**config.mk**
```make
export PLATFORM = asap7
export DESIGN_NAME = avalon_mem_arbiter_flat
export DESIGN_NICKNAME = d
export VERILOG_FILES = /design/src/rtl/avalon_mem_arbiter_if.sv /design/src/rtl/avalon_mem_arbiter.sv /design/src/flat_wrapper.sv
export SDC_FILE = /design/constraint.sdc
export NUM_CORES = 1
export LEC_CHECK = 0
export BUFFER_PORTS_ARGS = -buffer_cell BUFx2_ASAP7_75t_R
export CORE_MARGIN = 1
export CORE_UTILIZATION = 25
export CORNER = BC
export CTS_CLUSTER_DIAMETER = 20
export CTS_CLUSTER_SIZE = 30
export DETAILED_ROUTE_END_ITERATION = 8
export PLACE_DENSITY_LB_ADDON = 0.2
export SLEW_MARGIN = 20
export SYNTH_ARGS = -nofsm -noshare
export SYNTH_HDL_FRONTEND = slang
export SYNTH_SLANG_ARGS = --single-unit
```
**constraint.sdc**
```tcl
# times in ps, capacitances in fF
create_clock -name clk -period 150 [get_ports clk]
set_input_delay 15 -clock clk [delete_from_list [all_inputs] [get_ports clk]]
set_output_delay 15 -clock clk [all_outputs]
set_load 10 [all_outputs]
```
**src/rtl/avalon_mem_arbiter_if.sv**
```systemverilog
// Avalon-MM bus bundle shared by the two CPU masters and the memory slave.
// "master" is the side that issues transfers; "slave" is the side that answers them.
interface avalon_mem_arbiter_if;
    logic [31:0] address;
    logic        read;
    logic        write;
    logic [31:0] writedata;
    logic [3:0]  byteenable;
    logic        waitrequest;
    logic [31:0] readdata;

    modport master (
        output address, read, write, writedata, byteenable,
        input  waitrequest, readdata
    );

    modport slave (
        input  address, read, write, writedata, byteenable,
        output waitrequest, readdata
    );
endinterface

```
**src/rtl/avalon_mem_arbiter.sv**
```systemverilog
// Round-robin two-master Avalon-MM arbiter in front of one fixed-read-latency memory slave.
// One transfer is in flight at a time; a master is released only in its single completion cycle.
module avalon_mem_arbiter #(
    parameter int READ_LATENCY = 1
) (
    input  logic                 clk,
    input  logic                 reset_n,
    avalon_mem_arbiter_if.slave  m0,
    avalon_mem_arbiter_if.slave  m1,
    avalon_mem_arbiter_if.master s
);
    localparam logic [2:0] LAT = 3'(READ_LATENCY);

    typedef enum logic [1:0] {
        IDLE   = 2'd0,
        ISSUE  = 2'd1,
        RDWAIT = 2'd2
    } state_t;

    state_t     r_state;
    state_t     w_state_next;
    logic       r_grant;
    logic       w_grant_next;
    logic       r_last;
    logic       w_last_next;
    logic       r_is_write;
    logic       w_is_write_next;
    logic [2:0] r_lat_cnt;
    logic [2:0] w_lat_cnt_next;
    logic       w_req0;
    logic       w_req1;
    logic       w_done;

    assign w_req0 = m0.read | m0.write;
    assign w_req1 = m1.read | m1.write;

    assign m0.readdata = s.readdata;
    assign m1.readdata = s.readdata;

    always_ff @(posedge clk or negedge reset_n) begin
        if (!reset_n) begin
            r_state    <= IDLE;
            r_grant    <= 1'b0;
            r_last     <= 1'b0;
            r_is_write <= 1'b0;
            r_lat_cnt  <= 3'd0;
        end else begin
            r_state    <= w_state_next;
            r_grant    <= w_grant_next;
            r_last     <= w_last_next;
            r_is_write <= w_is_write_next;
            r_lat_cnt  <= w_lat_cnt_next;
        end
    end

    always_comb begin
        w_state_next    = r_state;
        w_grant_next    = r_grant;
        w_last_next     = r_last;
        w_is_write_next = r_is_write;
        w_lat_cnt_next  = r_lat_cnt;
        w_done          = 1'b0;
        s.address       = '0;
        s.read          = 1'b0;
        s.write         = 1'b0;
        s.writedata     = '0;
        s.byteenable    = '0;

        case (r_state)
            IDLE: begin
                if (w_req0 || w_req1) begin
                    // On a tie the master that did not finish last goes next.
                    w_grant_next    = (w_req0 && w_req1) ? ~r_last : w_req1;
                    // The transfer type is latched so a dropped request still finishes cleanly.
                    w_is_write_next = w_grant_next ? m1.write : m0.write;
                    w_state_next    = ISSUE;
                end
            end

            ISSUE: begin
                s.address    = r_grant ? m1.address    : m0.address;
                s.writedata  = r_grant ? m1.writedata  : m0.writedata;
                s.byteenable = r_grant ? m1.byteenable : m0.byteenable;
                s.write      = r_is_write;
                s.read       = ~r_is_write;
                if (!s.waitrequest) begin
                    if (r_is_write) begin
                        w_done       = 1'b1;
                        w_last_next  = r_grant;
                        w_state_next = IDLE;
                    end else begin
                        w_lat_cnt_next = 3'd1;
                        w_state_next   = RDWAIT;
                    end
                end
            end

            RDWAIT: begin
                if (r_lat_cnt == LAT) begin
                    w_done         = 1'b1;
                    w_last_next    = r_grant;
                    w_lat_cnt_next = 3'd0;
                    w_state_next   = IDLE;
                end else begin
                    w_lat_cnt_next = r_lat_cnt + 3'd1;
                end
            end

            default: begin
                w_state_next = IDLE;
            end
        endcase
    end

    assign m0.waitrequest = ~(w_done & ~r_grant);
    assign m1.waitrequest = ~(w_done & r_grant);

endmodule
```
**src/flat_wrapper.sv**
```systemverilog
// flat-port wrapper written by rule: the top's interface ports become plain ports
module avalon_mem_arbiter_flat 
#(
    parameter int READ_LATENCY = 1
)
  (clk, reset_n, m0_address, m0_read, m0_write, m0_writedata, m0_byteenable, m0_waitrequest, m0_readdata, m1_address, m1_read, m1_write, m1_writedata, m1_byteenable, m1_waitrequest, m1_readdata, s_address, s_read, s_write, s_writedata, s_byteenable, s_waitrequest, s_readdata);
  avalon_mem_arbiter_if m0_i ();
  avalon_mem_arbiter_if m1_i ();
  avalon_mem_arbiter_if s_i ();
  input  logic clk;
  input  logic reset_n;
  input wire logic [$bits(m0_i.address)-1:0] m0_address;
  input wire logic [$bits(m0_i.read)-1:0] m0_read;
  input wire logic [$bits(m0_i.write)-1:0] m0_write;
  input wire logic [$bits(m0_i.writedata)-1:0] m0_writedata;
  input wire logic [$bits(m0_i.byteenable)-1:0] m0_byteenable;
  output wire logic [$bits(m0_i.waitrequest)-1:0] m0_waitrequest;
  output wire logic [$bits(m0_i.readdata)-1:0] m0_readdata;
  input wire logic [$bits(m1_i.address)-1:0] m1_address;
  input wire logic [$bits(m1_i.read)-1:0] m1_read;
  input wire logic [$bits(m1_i.write)-1:0] m1_write;
  input wire logic [$bits(m1_i.writedata)-1:0] m1_writedata;
  input wire logic [$bits(m1_i.byteenable)-1:0] m1_byteenable;
  output wire logic [$bits(m1_i.waitrequest)-1:0] m1_waitrequest;
  output wire logic [$bits(m1_i.readdata)-1:0] m1_readdata;
  output wire logic [$bits(s_i.address)-1:0] s_address;
  output wire logic [$bits(s_i.read)-1:0] s_read;
  output wire logic [$bits(s_i.write)-1:0] s_write;
  output wire logic [$bits(s_i.writedata)-1:0] s_writedata;
  output wire logic [$bits(s_i.byteenable)-1:0] s_byteenable;
  input wire logic [$bits(s_i.waitrequest)-1:0] s_waitrequest;
  input wire logic [$bits(s_i.readdata)-1:0] s_readdata;
  assign m0_i.address = m0_address;
  assign m0_i.read = m0_read;
  assign m0_i.write = m0_write;
  assign m0_i.writedata = m0_writedata;
  assign m0_i.byteenable = m0_byteenable;
  assign m0_waitrequest = m0_i.waitrequest;
  assign m0_readdata = m0_i.readdata;
  assign m1_i.address = m1_address;
  assign m1_i.read = m1_read;
  assign m1_i.write = m1_write;
  assign m1_i.writedata = m1_writedata;
  assign m1_i.byteenable = m1_byteenable;
  assign m1_waitrequest = m1_i.waitrequest;
  assign m1_readdata = m1_i.readdata;
  assign s_address = s_i.address;
  assign s_read = s_i.read;
  assign s_write = s_i.write;
  assign s_writedata = s_i.writedata;
  assign s_byteenable = s_i.byteenable;
  assign s_i.waitrequest = s_waitrequest;
  assign s_i.readdata = s_readdata;
  avalon_mem_arbiter #(.READ_LATENCY(READ_LATENCY)) u_core (.clk(clk), .reset_n(reset_n), .m0(m0_i), .m1(m1_i), .s(s_i));
endmodule
```
==> metrics.md, run 1 <==
| Metric | Value |
|---|---|
| Outcome | finished with violations |
| Failing checks | negative setup slack |
| CTS Buf Count | 3 |
| Fin nets | 694 |
| IO Pins | 311 |
| Main synth FF type | DFFASRHQNx1 |
| CP required | 135 ps |
| CP Launch Type | register |
| RSZ-0062 raised after global routing | true |
| Synth Cell Area | 32.3 µm² |
| Fmax | 4.87 GHz |
| Worst path arrival time | 190 ps |
| Via/cell ratio | 5.79 |
| Placed cell count | 583 |
| Mapped Cells | 343 |
| Power per Cell Area | 83700 nW/µm² |
| Clk slew on worst S/H paths | 10 ps |
| Area grow syn2layout | 69.5% |
| Hold Crit Class | in2async |
| Layout cell share with drive strength beyond 1 | 0.795 |
| Antenna-violating nets left | 0 |
| Largest net degree at the start of global routing | 23 |
| Actual slew at the worst max-slew pin | 44.1 ps |
| First-pass GRT wire length | 1.70 mm |
| WHS | 0.575 ps |
| CTS Root Cell | BUFx4 |
| Bufs on Longest Clock Path | 2 |
| Synth area leaders | AND2x2 (34%), AO21x1 (19%), BUFx2 (17%), DFFASRHQNx1 (9.4%), AND2x4 (5.0%) |
| Asr flop ratio synth | 1.00 |
| Synth top cells by count | AND2x2 (127), BUFx2 (76), AO21x1 (71), AND2x4 (11), BUFx3 (9) |
| Slew Viols, Final | 0 |
| Final hold violation count | 0 |
| Die ar. | 179 µm² |
| Filler cells | 666 |
| Vias in the first global route | 3555 |
| Pleak | 0.0434 µW |
| Placed cell area | 47.1 µm² |
| Count of cell types in the netlist | 27 |
| Die height | 13.4 µm |
| Initial Util | 0.258 |
| VDD IR max | 33.7 mV |
| I/O Buffers | 214 |
| GRT Util Overall | 0.0730 |
| Avg WL per Cell | 1.90 µm |
| Seq/Total Area, Yosys | 0.0939 |
| Crit-path max FO | 21 |
| Endpoints failing setup | 73 |
| Syn Area/Cell | 0.0942 µm² |
| H-tree depth | 1 |
| Area leader, netlist | AND2x2 |
| Yosys warns | 1 |
| Critical path endpoint category | primary output |
| WS Path Type | reg2out |
| Routability cong. | 0.528 |
| Final WL | 1.14 mm |
| Clk sink count | 8 |
| Die X | 13.4 µm |
| R2R depth | 4 |
| DRC | 0 |
| Top-count cell post-synth | AND2x2 |
| Ant. Diodes | 0 |
| Cell area after layout | 54.7 µm² |
| Core Region | 125 µm² |
| Min cycle time layout | 205 ps |
| Final clock skew | 0.891 ps |
| Dpl hpwl | 933 µm |
| Post-place setup slack | -21.6 ps |
| Num rows | 41 |
| Worst-Skew Late Latency | 34 ps |
| Via Count | 3470 |
| Area of the multi-input gates | 23.2 µm² |
| Reg area | 3.03 µm² |
| Iteration-0 DRC Markers | 21 |
| Fin worst setup slack | -55.5 ps |
| CTS tree | built |
| Max-slew headroom at the worst pin | 0.862 |
| Post-synth top area share | 0.344 |
| Final cell count without fillers | 599 |
| DRT Pass-1 Iters | 4 |
| Fin crit share | 1.37 |
| Maxcap violations | 0 |
| Reg-to-reg slack, setup | -1 ps |
| Synth Register Bits | 8 |
| Total grt overflow | 0 |
| Sum Neg Setup Slack | -3442 ps |
per-stage QoR:
step | power, µW | util
after global routing | 4710 | 0.438
final | 4580 | 0.438
after CTS | 4490 | 0.428
after detailed placement | 3760 | 0.377
after floorplan | 3230 | -
after global placement | 3750 | 0.377
cell families after synthesis:
| group | share of synthesized area |
|---|---|
| AOI/OAI and AO/OA | 0.218 |
| buffers and inverters | 0.218 |
| other | 0.00135 |
| DFF | 0.0939 |
| xor gates and xnor gates | 0.00497 |
| and+or+nand+nor | 0.465 |
power by group:
group / leakage (µW) / switching [µW] / internal (µW) / total [µW]
Combinational: 0.0422 / 2270 / 2060 / 4330
Clock: 0.000228 / 27.8 / 47.6 / 75.4
Sequential: 0.000909 / 37.1 / 136 / 174
repair_timing:
action	in CTS	in global routing
cloned	2	3
endpoints found under the hold margin	9	0
setup buffers	2	4
pin swaps	9	4
endpoints found under the setup margin	74	75
hold buffers	3	0
resized for setup	208	16
metal layers:
| layer | up-vias | track usage | routed length, µm |
|---|---|---|---|
| M1 | 1371 | - | - |
| M2 | 1607 | 0.149 | 388 |
| M3 | 271 | 0.131 | 460 |
| M4 | 163 | 0.0271 | 127 |
| M5 | 58 | 0.0478 | 142 |
| M6 | 0 | 0.0126 | 19 |
| M7 | - | 0 | 0 |
critical path, stage by stage, from the launching register on:
cell and delay [ps]:
DFFASRHQNx1 45, BUFx6f 21, BUFx12f 16, AND2x2 19, AO21x1 16, AND2x2 15, BUFx6f 16
final cells by class:
class | instances | area share
Tie cell | 8 | 0.00639
Sequential cell | 8 | 0.0554
Multi-Input combinational cell | 239 | 0.425
Inverter | 8 | 0.00852
Timing Repair Buffer | 251 | 0.456
Clock buffer | 3 | 0.00559
Tap cell | 82 | 0.0437
layout by cell type (no fill, tap or decap), drive strengths merged, types with 2 or more instances in the layout:
cell / netlist / layout
TIEHI: 1 / 8
OA21: 3 / 3
AO22: 2 / 2
AND3: 4 / 4
OR4: 2 / 2
OR2: 3 / 3
NOR2: 6 / 6
AND2: 138 / 138
OR3: 2 / 2
DFFASRHQN: 8 / 8
AND4: 2 / 2
NAND2: 2 / 2
BUF: 87 / 254
INV: 8 / 8
AO21: 71 / 71
path summary, 6_finish.rpt:
path,to,startpoint
min in group clk,u_core.r_grant,m0_read
worst min-delay path,u_core.r_is_write,reset_n
worst min register to register,u_core.r_lat_cnt[0],u_core.r_lat_cnt[0]
worst max register to register,u_core.r_lat_cnt[0],u_core.r_state[1]
max in group asynchronous,u_core.r_lat_cnt[0],reset_n
worst max-delay path,s_address[27],u_core.r_grant
flip-flops by register name, summed over array words and instances, names as in the netlist:
name	flops
u_core.r_lat_cnt	3
u_core.r_grant	1
u_core.r_is_write	1
u_core.r_last	1
u_core.r_state	2
(Power assumes the default switching activity.)
==> run 2: changes to the inputs <==
--- a/config.mk
+++ b/config.mk
@@ -6,7 +6,7 @@
 export NUM_CORES = 1
 export LEC_CHECK = 0
 export BUFFER_PORTS_ARGS = -buffer_cell BUFx2_ASAP7_75t_R
-export CORE_MARGIN = 1
+export CORE_MARGIN = 3
 export CORE_UTILIZATION = 25
 export CORNER = BC
 export CTS_CLUSTER_DIAMETER = 20
==> run 2 against run 1 <==
Net effect:
- the flow still finishes with violations (negative setup slack)
- flip-flop and latch count did not move
- worst setup slack better by 6.1 ps
- combinational power shrank 0.9%
- die area increased by 69%
- core utilization shrank 0.73 points
- register-to-register slack got worse by 3 ps
- sequential power hardly changed
- clock power shrank 1%
- power fell by 1.0%
- routed wire length is 39% higher
- first-iteration DRC count grew to 2.5 times the previous value
- critical path type unchanged
==> metrics.md, run 2 (synthesis gave the netlist of run 1 again) <==
| Metric | Value |
|---|---|
| Outcome | finished with violations |
| Failing checks | negative setup slack |
| VDD IR max | 15.5 mV |
| Commonest non-fill, non-tap cell in the layout | BUFx2 |
| CTS Buf Count | 3 |
| Initial Util | 0.257 |
| Worst path arrival time | 184 ps |
| Core Region | 126 µm² |
| Crit-path max FO | 26 |
| Reg-to-reg slack, setup | -4 ps |
| Ant. Diodes | 0 |
| Via/cell ratio | 5.86 |
| Bufs on Longest Clock Path | 2 |
| Crit path top cell by count | AND2x2 |
| First-pass GRT wire length | 2.18 mm |
| Commonest cells after routing, fill and taps aside | BUFx2 (145), AND2x2 (112), AO21x1 (71), BUFx6f (54), BUFx3 (33) |
| Fmax | 5.01 GHz |
| WS Path Type | reg2out |
| Worst-Skew Late Latency | 34 ps |
| Power per Cell Area | 83900 nW/µm² |
| Fin crit share | 1.33 |
| Sum Neg Setup Slack | -3389 ps |
| Max-slew headroom at the worst pin | 0.868 |
| Final Power | 4540 µW |
| Hold Crit Class | in2async |
| DRC | 0 |
| Die X | 17.4 µm |
| Clk sink count | 8 |
| CTS Root Cell | BUFx4 |
| Area grow syn2layout | 67.4% |
| Final WL | 1.58 mm |
| Die ar. | 302 µm² |
| CP max stage cell | DFFASRHQNx1 |
| IO Pins | 311 |
| DRT Pass-1 Iters | 4 |
| CP Launch Point | u_core.r_grant |
| Routability cong. | 0.535 |
| GRT Util Overall | 0.0594 |
| Crit path to | s_address[16] |
| Reg with most FFs | u_core.r_lat_cnt |
| Final clock skew | 0.718 ps |
| Final hold violation count | 0 |
| Filler cells | 659 |
| Antenna-violating nets left | 0 |
| FF-to-FF End | u_core.r_grant |
| Via Count | 3481 |
| Largest net degree at the start of global routing | 27 |
| CP cell instances | BUFx5 -> AND2x2 -> AO21x1 -> AND2x2 -> BUFx3 |
| Dpl hpwl | 1.34 mm |
| M3 routed WL | 518 µm |
| Fin nets | 689 |
| Iteration-0 DRC Markers | 53 |
| CP required | 135 ps |
| Number of flip-flops in the largest register | 3 |
| Maxcap violations | 0 |
| Min cycle time layout | 199 ps |
| Die height | 17.4 µm |
| Max stage delay on crit path | 45 ps |
| Pleak | 0.0430 µW |
| CTS tree | built |
| Num rows | 41 |
| H-tree depth | 1 |
| Wire length on M2 | 493 µm |
| Regs by FF count | u_core.r_lat_cnt (3), u_core.r_state (2) |
| Vias in the first global route | 3449 |
| Endpoints failing setup | 74 |
| Layout cell share with drive strength beyond 1 | 0.793 |
| Critical path endpoint category | primary output |
| Actual slew at the worst max-slew pin | 42.3 ps |
| Slew Viols, Final | 0 |
| Critical R2R Launch | u_core.r_state[1] |
| Clk slew on worst S/H paths | 9 ps |
| RSZ-0062 raised after global routing | true |
| Core Util, Final | 0.431 |
| Fin worst setup slack | -49.4 ps |
| Avg WL per Cell | 2.65 µm |
| I/O Buffers | 214 |
| CP Launch Type | register |
| Detail Route M4 WL | 262 µm |
| R2R depth | 6 |
| Total grt overflow | 0 |
==> run 2: how the worst min path moves through the flow <==
| stage | end | slack [ps] |
|---|---|---|
| floorplan | u_core.r_grant | -2 |
| global placement | u_core.r_last | 20 |
| detailed placement | u_core.r_last | 20 |
| CTS | u_core.r_last | 0.3 |
| global route | u_core.r_last | 1 |
| finish | u_core.r_last | 0.1 |
==> run 2: area by class of cell <==
type / count / area [µm²] / share of cell area
Timing Repair Buffer: 246 / 24.1 / 0.446
Multi-Input combinational cell: 239 / 23.4 / 0.433
Sequential cell: 8 / 3.03 / 0.0561
Tap cell: 82 / 2.39 / 0.0442
Inverter: 8 / 0.452 / 0.00836
Tie cell: 8 / 0.350 / 0.00647
Clock buffer: 3 / 0.306 / 0.00566
==> run 2: power by group <==
| group | total [µW] | internal [µW] | switching (µW) |
|---|---|---|---|
| sequential | 173 | 137 | 36.6 |
| clock | 74.5 | 47.6 | 26.9 |
| combinational | 4290 | 2000 | 2290 |
==> run 2: critical path, delay by kind of cell (launching register included) <==
kind | cells | cell delay (ps)
simple gates | 2 | 35
buf+inv | 2 | 49
flops | 1 | 45
compound gates | 1 | 15
==> run 2: routing by layer <==
| layer | track usage | up-vias | part of all wire |
|---|---|---|---|
| M1 | - | 1361 | - |
| M2 | 0.102 | 1578 | 0.31 |
| M3 | 0.0912 | 291 | 0.33 |
| M4 | 0.0443 | 189 | 0.17 |
| M5 | 0.0583 | 58 | 0.18 |
| M6 | 0.00774 | 4 | 0.013 |
| M7 | 0 | - | 0 |
==> run 2: metrics by stage <==
step	setup WS [ps]	std cells	cell area [µm²]	hold slack, ps
floorplan	-4.42	350	33.2	-1.90
global placement	-27.2	578	46.6	20.0
detailed placement	-27.9	578	46.6	20.0
CTS	-50.7	594	53.1	0.270
global route	-56.6	594	54.1	1.02
finish	-49.4	594	54.1	0.0994
==> run 2: timing repair <==
item	CTS	global route
resized for setup	195	18
cloned	4	1
setup endpoints to repair	74	77
hold endpoints to repair	9	0
setup buffers	6	1
pin swaps	5	5
hold buffers	3	0
==> run 3: changes to the inputs <==
--- a/config.mk
+++ b/config.mk
@@ -5,13 +5,13 @@
 export SDC_FILE = /design/constraint.sdc
 export NUM_CORES = 1
 export LEC_CHECK = 0
-export BUFFER_PORTS_ARGS = -buffer_cell BUFx2_ASAP7_75t_R
 export CORE_MARGIN = 3
 export CORE_UTILIZATION = 25
 export CORNER = BC
 export CTS_CLUSTER_DIAMETER = 20
 export CTS_CLUSTER_SIZE = 30
 export DETAILED_ROUTE_END_ITERATION = 8
+export DONT_BUFFER_PORTS = 1
 export PLACE_DENSITY_LB_ADDON = 0.2
 export SLEW_MARGIN = 20
 export SYNTH_ARGS = -nofsm -noshare
==> run 3 against run 2 <==
Net effect:
- flip-flop and latch count unchanged
- the flow still finishes with violations (negative setup slack)
- cell area down 31%
- combinational power fell by 14%
- global-route usage fell by 0.86 points
- routed wire length fell by 12%
- via count fell by 22%
- largest power group unchanged
- critical path type unchanged
- largest cell class is now multi-input combinational cells
- first-iteration DRC count is 49% lower
- worst hold slack better by 0.63 ps
- non-clock buffer count decreased by 204
- worst setup slack gained 8.9 ps
==> metrics.md, run 3 (synthesis gave the netlist of run 1 again) <==
| Metric | Value |
|---|---|
| Outcome | finished with violations |
| Failing checks | negative setup slack |
| CP max stage cell | DFFASRHQNx1 |
| CTS Buf Count | 3 |
| DRT Pass-1 Iters | 4 |
| Placed cell count | 370 |
| Crit-path max FO | 22 |
| Comb pwr share | 0.937 |
| Actual slew at the worst max-slew pin | 40.9 ps |
| Core Util, Final | 0.299 |
| CP required | 135 ps |
| Endpoints failing setup | 72 |
| Routability cong. | 0.544 |
| NetSw | 2270 µW |
| Fin worst setup slack | -40.5 ps |
| Ant. Diodes | 0 |
| WS Path Type | reg2out |
| Via/cell ratio | 6.95 |
| Power per Cell Area | 104000 nW/µm² |
| H-tree depth | 1 |
| Regs by FF count | u_core.r_lat_cnt (3), u_core.r_state (2) |
| Pint | 1640 µW |
| Core Region | 126 µm² |
| Total grt overflow | 0 |
| Final clock skew | 0.863 ps |
| Filler cells | 602 |
| CP cell instances | BUFx3 -> BUFx12f -> AND2x2 -> AO21x1 -> AND2x4 |
| Area of the multi-input gates | 26.1 µm² |
| Die height | 17.4 µm |
| CP Launch Type | register |
| CTS Root Cell | BUFx4 |
| Reg with most FFs | u_core.r_lat_cnt |
| Max-slew headroom at the worst pin | 0.872 |
| Max stage delay on crit path | 42 ps |
| Hold Crit Class | in2async |
| Layout cell share with drive strength beyond 1 | 0.653 |
| Largest net degree at the start of global routing | 23 |
| VDD IR max | 16.0 mV |
| Worst path arrival time | 175 ps |
| Die ar. | 302 µm² |
| GRT Util Overall | 0.0508 |
| Clk slew on worst S/H paths | 10 ps |
| Final WL | 1.39 mm |
| First-pass GRT wire length | 1.82 mm |
| RSZ-0062 raised after global routing | true |
| Final cell count without fillers | 390 |
| Slew Viols, Final | 0 |
| Vias in the first global route | 2617 |
| Area grow syn2layout | 16.3% |
| Reg area | 3.03 µm² |
| Cell area after layout | 37.6 µm² |
| Iteration-0 DRC Markers | 27 |
| Placed cell area | 31.6 µm² |
| Clock power frac | 0.019 |
| Commonest non-fill, non-tap cell in the layout | AND2x4 |
| Via Count | 2711 |
| Maxcap violations | 0 |
| Initial Util | 0.257 |
| Dpl hpwl | 1.21 mm |
| Critical path endpoint category | primary output |
| Final hold violation count | 0 |
| DRC | 0 |
| Avg WL per Cell | 3.57 µm |
| Die X | 17.4 µm |
| Fmax | 5.25 GHz |
| Number of flip-flops in the largest register | 3 |
| CTS tree | built |
| Sequential Power Share | 0.044 |
| Min cycle time layout | 190 ps |
| Num rows | 41 |
| Clk sink count | 8 |
| Net Sw Frac | 0.580 |
| Antenna-violating nets left | 0 |
| Final Power | 3920 µW |
| Bufs on Longest Clock Path | 2 |
| Commonest cells after routing, fill and taps aside | AND2x4 (74), AO21x1 (71), AND2x2 (64), BUFx6f (15), BUFx3 (14) |
| Pleak | 0.0313 µW |
| Worst-Skew Late Latency | 34 ps |
| IO Pins | 311 |
| Fin crit share | 1.27 |
| Fin nets | 485 |
| I/O Buffers | 0 |
run 3: cell count changes in the layout (fill, tap and decap cells not counted), moves of 5 or more:
cell and change:
AND2x2 -48, AND2x4 +48, BUFx12f -5, BUFx2 -135, BUFx3 -19, BUFx4f -5, BUFx6f -39
run 3: worst max-delay path, delay by kind of cell (launching register included):
kind,cells,cell delay (ps)
buffers and inverters,2,36
AOI/OAI and AO/OA,1,17
DFF,1,42
and+or+nand+nor,2,39
run 3: layer usage:
layer	vias up	routed length [µm]	track usage
M3	255	425	0.0698
M4	196	283	0.0529
M5	54	284	0.0566
M1	953	-	-
M7	-	0	0
M2	1249	380	0.0773
M6	4	19	0.00774
run 3: repair_timing:
item,in CTS,in global routing
gates cloned,2,1
gates resized for setup,80,3
hold buffers,9,0
endpoints found under the hold margin,11,0
setup buffers,5,1
setup endpoints to repair,72,72
pin swaps,5,4
run 3: final cells by class:
type | instances | area share
Clock buffer | 3 | 0.00815
Inverter | 8 | 0.0120
Multi-Input combinational cell | 239 | 0.695
Sequential cell | 8 | 0.0807
Tap cell | 82 | 0.0637
Tie cell | 8 | 0.00932
Timing Repair Buffer | 42 | 0.131
run 3: worst paths after layout:
| kind | start | end | slack [ps] | cells past startpoint |
|---|---|---|---|---|
| worst max-delay path | u_core.r_grant | s_writedata[30] | -40 | 5 |
| worst max register to register | u_core.r_state[1] | u_core.r_lat_cnt[0] | 4 | 7 |
| min in group clk | m0_write | u_core.r_grant | 3 | 3 |
| worst min-delay path | reset_n | u_core.r_is_write | 0.7 | 3 |
| worst min register to register | u_core.r_lat_cnt[0] | u_core.r_lat_cnt[0] | 50 | 1 |
| max in group asynchronous | reset_n | u_core.r_grant | 138 | 3 |
run 3: power by group through the flow:
stage | sequential [µW] | combinational, µW | clock [µW]
4_1_cts | 173 | 3690 | 75.8
3_5_place_dp | 181 | 3160 | 0
5_1_grt | 176 | 3790 | 79.1
6_report | 173 | 3670 | 74.4
2_1_floorplan | 176 | 3060 | 0
3_3_place_gp | 181 | 3160 | 0
run 3: metrics by stage:
step                      setup TNS [ps]  setup WS, ps  hold WS (ps)
after floorplan                     -225         -4.42         -1.90
final                              -2609         -40.5         0.732
after global routing               -3062         -46.8          1.58
after detailed placement            -385         -9.32         -1.40
after CTS                          -2546         -38.6          1.66
after global placement              -333         -7.82         -1.39
